==> config.mk <==
export PLATFORM = ihp-sg13g2
export DESIGN_NAME = mem_access_ctrl
export DESIGN_NICKNAME = d
export VERILOG_FILES = /design/src/rtl/mem_acc_pkg.sv /design/src/rtl/mem_acc_lane.sv /design/src/rtl/mem_access_ctrl.sv
export SDC_FILE = /design/constraint.sdc
export NUM_CORES = 1
export LEC_CHECK = 0
export BUFFER_PORTS_ARGS = -buffer_cell sg13g2_buf_1
export CAP_MARGIN = 10
export CORE_MARGIN = 30
export CORE_UTILIZATION = 55
export CTS_CLUSTER_SIZE = 8
export DETAILED_ROUTE_END_ITERATION = 7
export HOLD_SLACK_MARGIN = 0.15
export MAX_ROUTING_LAYER = Metal4
export PLACE_DENSITY = 0.93
export RECOVER_POWER = 100
export SETUP_SLACK_MARGIN = 0.02
export SYNTH_ARGS = -nofsm -noshare
export SYNTH_HDL_FRONTEND = slang
export SYNTH_SLANG_ARGS = --single-unit
==> constraint.sdc <==
create_clock -name clk -period 2.3 [get_ports clk]
set_input_delay 0.345 -clock clk [delete_from_list [all_inputs] [get_ports clk]]
set_output_delay 0.345 -clock clk [all_outputs]
set_load 0.005 [all_outputs]
==> src/rtl/mem_acc_pkg.sv <==
// Shared types and lane helpers for the mem_access_ctrl load/store initiator.
// Memory is little-endian and word-wide; byte lane n occupies bits [8n+7:8n].
package mem_acc_pkg;

    typedef enum logic [1:0] {
        SZ_BYTE = 2'd0,
        SZ_HALF = 2'd1,
        SZ_WORD = 2'd2,
        SZ_ILL  = 2'd3
    } size_e;

    typedef enum logic [1:0] {
        S_IDLE = 2'd0,
        S_RD   = 2'd1,
        S_WR   = 2'd2,
        S_RESP = 2'd3
    } state_e;

    function automatic logic [31:0] lane_merge(
        input logic [31:0] word,
        input logic [31:0] wdata,
        input size_e       size,
        input logic [1:0]  addr_lo
    );
        logic [31:0] merged;
        merged = word;
        case (size)
            SZ_BYTE: merged[{addr_lo, 3'b000} +: 8]     = wdata[7:0];
            SZ_HALF: merged[{addr_lo[1], 4'b0000} +: 16] = wdata[15:0];
            default: merged = wdata;
        endcase
        return merged;
    endfunction

    function automatic logic [31:0] lane_extract(
        input logic [31:0] word,
        input size_e       size,
        input logic        is_signed,
        input logic [1:0]  addr_lo
    );
        logic [7:0]  b;
        logic [15:0] h;
        logic [31:0] result;
        b = word[{addr_lo, 3'b000} +: 8];
        h = word[{addr_lo[1], 4'b0000} +: 16];
        case (size)
            SZ_BYTE: result = {{24{is_signed & b[7]}}, b};
            SZ_HALF: result = {{16{is_signed & h[15]}}, h};
            default: result = word;
        endcase
        return result;
    endfunction

endpackage

==> src/rtl/mem_acc_lane.sv <==
// Combinational lane unit: merges store data into the read word and
// extracts/extends load data from it.
module mem_acc_lane
    import mem_acc_pkg::*;
(
    input  logic [31:0] rd_word,
    input  logic [31:0] wdata,
    input  size_e       size,
    input  logic        is_signed,
    input  logic [1:0]  addr_lo,
    output logic [31:0] merged,
    output logic [31:0] extracted
);

    assign merged    = lane_merge(rd_word, wdata, size, addr_lo);
    assign extracted = lane_extract(rd_word, size, is_signed, addr_lo);

endmodule

==> src/rtl/mem_access_ctrl.sv <==
// Non-pipelined load/store initiator for a word-wide memory; sub-word stores are
// read-modify-write. Optional performance counters: MEM_ACC_PERF_CNT_EN.
module mem_access_ctrl
    import mem_acc_pkg::*;
#(
    parameter int RAM_SIZE_BIT = 8
) (
    input  logic        clk,
    input  logic        reset,
    input  logic        req_valid,
    output logic        req_ready,
    input  logic        req_write,
    input  logic [1:0]  req_size,
    input  logic        req_signed,
    input  logic [31:0] req_addr,
    input  logic [31:0] req_wdata,
    output logic        rsp_valid,
    input  logic        rsp_ready,
    output logic [31:0] rsp_rdata,
    output logic        rsp_err,
    output logic [31:0] mem_address,
    output logic [31:0] mem_write_data,
    output logic        mem_read,
    output logic        mem_write,
    input  logic [31:0] mem_read_data
`ifdef MEM_ACC_PERF_CNT_EN
    ,
    output logic [31:0] perf_loads,
    output logic [31:0] perf_stores,
    output logic [31:0] perf_errs
`endif
);

    state_e      state_q, next_state;
    logic [31:0] addr_q, wdata_q, rd_word_q;
    size_e       size_q;
    logic        signed_q, write_q, err_q;
    logic        accept, req_err, addr_oor;
    logic [31:0] merged, extracted;

    assign accept   = req_valid & (state_q == S_IDLE);
    assign addr_oor = (req_addr >> (RAM_SIZE_BIT + 2)) != 32'd0;
    assign req_err  = (req_size == SZ_ILL)
                    | ((req_size == SZ_HALF) & req_addr[0])
                    | ((req_size == SZ_WORD) & (req_addr[1:0] != 2'b00))
                    | addr_oor;

    // NOTE: sequential state uses non-blocking assignments so every flop samples pre-edge values.
    always_ff @(posedge clk or negedge reset) begin
        if (!reset) begin
            state_q <= S_IDLE;
        end else begin
            state_q <= next_state;
        end
    end

    always_ff @(posedge clk or negedge reset) begin
        if (!reset) begin
            addr_q    <= '0;
            wdata_q   <= '0;
            size_q    <= SZ_BYTE;
            signed_q  <= 1'b0;
            write_q   <= 1'b0;
            err_q     <= 1'b0;
            rd_word_q <= '0;
        end else begin
            if (accept) begin
                addr_q   <= req_addr;
                wdata_q  <= req_wdata;
                size_q   <= size_e'(req_size);
                signed_q <= req_signed;
                write_q  <= req_write;
                err_q    <= req_err;
            end
            if (state_q == S_RD) begin
                rd_word_q <= mem_read_data;
            end
        end
    end

    always_comb begin
        next_state = state_q;
        case (state_q)
            S_IDLE: begin
                if (req_valid) begin
                    if (req_err)
                        next_state = S_RESP;
                    else if (!req_write || (req_size != SZ_WORD))
                        next_state = S_RD;
                    else
                        next_state = S_WR;
                end
            end
            S_RD:    next_state = write_q ? S_WR : S_RESP;
            S_WR:    next_state = S_RESP;
            S_RESP:  if (rsp_ready) next_state = S_IDLE;
            default: next_state = S_IDLE;
        endcase
    end

    mem_acc_lane u_lane (
        .rd_word   (rd_word_q),
        .wdata     (wdata_q),
        .size      (size_q),
        .is_signed (signed_q),
        .addr_lo   (addr_q[1:0]),
        .merged    (merged),
        .extracted (extracted)
    );

    // NOTE: every output gets a default before the case so no latch is inferred.
    always_comb begin
        req_ready      = 1'b0;
        rsp_valid      = 1'b0;
        rsp_rdata      = '0;
        rsp_err        = 1'b0;
        mem_read       = 1'b0;
        mem_write      = 1'b0;
        mem_write_data = '0;
        mem_address    = {addr_q[31:2], 2'b00};
        case (state_q)
            S_IDLE: req_ready = 1'b1;
            S_RD:   mem_read  = 1'b1;
            S_WR: begin
                mem_write      = 1'b1;
                mem_write_data = merged;
            end
            S_RESP: begin
                rsp_valid = 1'b1;
                rsp_err   = err_q;
                rsp_rdata = (err_q | write_q) ? 32'd0 : extracted;
            end
            default: ;
        endcase
    end

`ifdef MEM_ACC_PERF_CNT_EN
    logic rsp_fire;
    assign rsp_fire = (state_q == S_RESP) & rsp_ready;

    always_ff @(posedge clk or negedge reset) begin
        if (!reset) begin
            perf_loads  <= '0;
            perf_stores <= '0;
            perf_errs   <= '0;
        end else if (rsp_fire) begin
            if (err_q)
                perf_errs <= perf_errs + 32'd1;
            else if (write_q)
                perf_stores <= perf_stores + 32'd1;
            else
                perf_loads <= perf_loads + 32'd1;
        end
    end
`endif

endmodule

==> impl_metrics.py <==
metrics = {
    "route": {
        "vias": 5310,
        "routed_wl_um": 28600,
        "drc": 0,
        "drtAntennaViolNets": 0,
        "metal3_length_um": 13800,
        "wl_metal2_um": 13600,
        "drt-pass1-iter-count": 5,
        "wl_metal4_um": 1330,
        "wl_per_cell_um": 34.9,
        "viasPerCell": 6.46,
        "drt_iter0_markers": 454,
    },
    "setup_path": {
        "critical-path-max-stage-delay_ps": 320,
        "path_depth": 7,
        "path_buf_inv": 3,
        "rr_worst_depth": 4,
        "path_class": "flop to output port",
        "crit_path_start_kind": "flop",
        "cpLargestDelayFamily": "buffers and inverters",
        "cp.arrival_ps": 1680,
        "cpMostUsedCell": "buf_1",
        "regToRegSetupSlack_ps": 860,
        "path_max_fanout": 8,
        "endpoint_kind": "output port",
        "crit_chain": "buf_1 > nor2b_1 > buf_1 > o21ai_1 > a21o_1 > a21oi_1 > buf_1",
        "slowest_stage": "nor2b_1",
        "required_ps": 1960,
    },
    "layout": {
        "final_common_cell": "buf_1",
        "fin_nets": 919,
        "mostFrequentLayoutCells": "buf_1 (281), dfrbpq_1 (103), mux2_1 (102), a21oi_1 (58), nand2_1 (51)",
        "layout-drive-gt1-share_pct": 2.55,
        "instances_no_fill": 822,
        "n_antenna_cell": 0,
        "final_area_sq_um": 12700,
        "areaGrowthSynthToFinish_pct": 18.2,
    },
    "job": {
        "maxCapViolations": 0,
    },
    "timing": {
        "worstMarginPinSlew_ps": 445,
        "whs_ps": 233,
        "fin_worst_skew_ps": 5.39,
        "slew_headroom_pct": 82.3,
        "finalHoldViolCount": 0,
        "finalWorstPathRequiredPeriod_ps": 2030,
        "clock.fmax_mhz": 493,
        "fin_crit_sh_pct": 88.2,
        "setup_slack_ps": 272,
        "setup_violations": 0,
        "rsz0062_at_grt": "false",
        "drv_fanout": 1,
        "finalMaxSlewViolations": 0,
        "fin_tns_setup_ps": 0,
    },
    "clock_tree": {
        "cts_root_buf": "buf_8",
        "cts_tree": "built",
        "clk_pin_slew_ps": 30,
        "clockBufferDepth": 2,
        "post_cts_resized": 0,
        "post-cts-setup-buffers": 0,
        "cts_made_buffers": 17,
        "ctsHoldBuffers": 0,
        "htree_num_levels": 4,
        "cts_sinks": 103,
        "clock_latency_ps": 300,
    },
    "die": {
        "die_area_sq_um": 39900,
        "taps": 0,
        "start_util_pct": 56.6,
        "die_height_um": 200,
        "boundaryPins": 205,
        "core_area_sq_um": 18900,
        "fp-row-count": 36,
        "dieWidth_um": 200,
    },
    "grt": {
        "grt_pass1_vias": 5289,
        "grt_max_degree": 17,
        "grt_use_metal4_pct": 0.123,
        "grtUsageTotal_pct": 13.0,
        "grt_pass1_wl_um": 40800,
        "grtUsagemetal2_pct": 22.1,
        "antenna_found_initial": 0,
        "grt.busiest_layer": "Metal2",
        "grt-ovfl-total": 0,
        "grt.metal3_usage_pct": 15.9,
    },
    "outcome": {
        "violations": "max-fanout violations",
        "status": "finished with violations",
    },
    "placed_design": {
        "io_buffers": 202,
        "hpwl_um": 23600,
        "place_area_sq_um": 11900,
        "place_inst": 796,
        "place.gp.congestion": 0.777,
        "pre_cts_ws_ps": 600,
    },
    "power_and_ir_drop": {
        "p_leak_nw": 480,
        "p_per_area_nw_per_um2": 700,
        "vdd_drop_max_uv": 6680,
    },
    "yosys": {
        "yosysSeqAreaShare_pct": 47.0,
        "ys_ff_latch": 103,
        "synth_area_sq_um": 10700,
        "netlist_instances": 599,
        "yosys_warnings": 1,
        "synth_area_per_cell_sq_um": 17.9,
        "synthDistinctLibCells": 30,
    },
    "hold_path": {
        "hold_path.class": "input port to flop",
        "worstHoldPathCells": 2,
    },
}
where the power goes:
part           total, mW  internal [mW]  switching [mW]
Combinational       3.04           1.48            1.55
Sequential          4.27           3.65           0.623
Clock               1.57           1.05           0.519
Total               8.88           6.18            2.70
layer usage:
metal / up-vias / share of wire (%)
Metal1: 2623 / -
Metal2: 2455 / 47
Metal3: 232 / 48
Metal4: 0 / 4.6
Metal5: - / 0
registers in the layout, summed over array words and instances (netlist names):
signal / count
signed_q: 1
err_q: 1
size_q: 2
wdata_q: 32
rd_word_q: 32
addr_q: 32
write_q: 1
state_q: 2
cell type report:
type / count / area [sq um]
clock buffers: 17 / 749
clock inverters: 9 / 49.0
fillers: 892 / 6260
inverters: 8 / 45.4
multi-input cells: 402 / 4740
flip-flops and latches: 103 / 5050
tie cells: 2 / 14.5
repair buffers: 281 / 2040
cells by family after synthesis:
kind of cell,synth area share (%)
simple gates,12.4
compound gates,14.7
other cells,0.0676
mux,17.6
buf+inv,8.20
flops,47.0
Yosys cell counts:
master	number	area, sq um
a21o_1	17	216
a21oi_1	49	445
a21oi_2	12	174
a221oi_1	11	160
a22oi_1	28	304
and2_1	6	54.4
and3_1	1	12.7
buf_1	46	334
buf_2	22	200
buf_4	11	160
buf_8	6	142
dfrbpq_1	103	5050
inv_1	7	38.1
inv_2	1	7.26
mux2_1	102	1850
mux4_1	1	38.1
nand2_1	51	370
nand2b_1	7	63.5
nand3_1	11	99.8
nand3b_1	14	178
nand4_1	1	10.9
nor2_1	11	79.8
nor2_2	1	10.9
nor2b_1	25	227
nor2b_2	1	12.7
nor3_1	10	90.7
nor4_1	5	54.4
o21ai_1	31	281
or2_1	7	63.5
tielo	1	7.26
final timing paths:
check	start	endpoint
max reg2reg	state_q[0]	rd_word_q[8]
min reg2reg	addr_q[3]	addr_q[3]
min	rsp_ready	state_q[1]
max in group asynchronous	reset	addr_q[31]
max	addr_q[0]	mem_write_data[21]
min in group asynchronous	reset	wdata_q[19]
through the flow:
stage / total power, mW / utilization, %
final: 8.88 / 67.0
after global placement: 7.21 / 63.1
after floorplan: 6.36 / -
after CTS: 8.91 / 67.3
after detailed placement: 7.30 / 63.1
after global routing: 9.32 / 67.0
No activity file was read; power rests on OpenSTA's default activity.
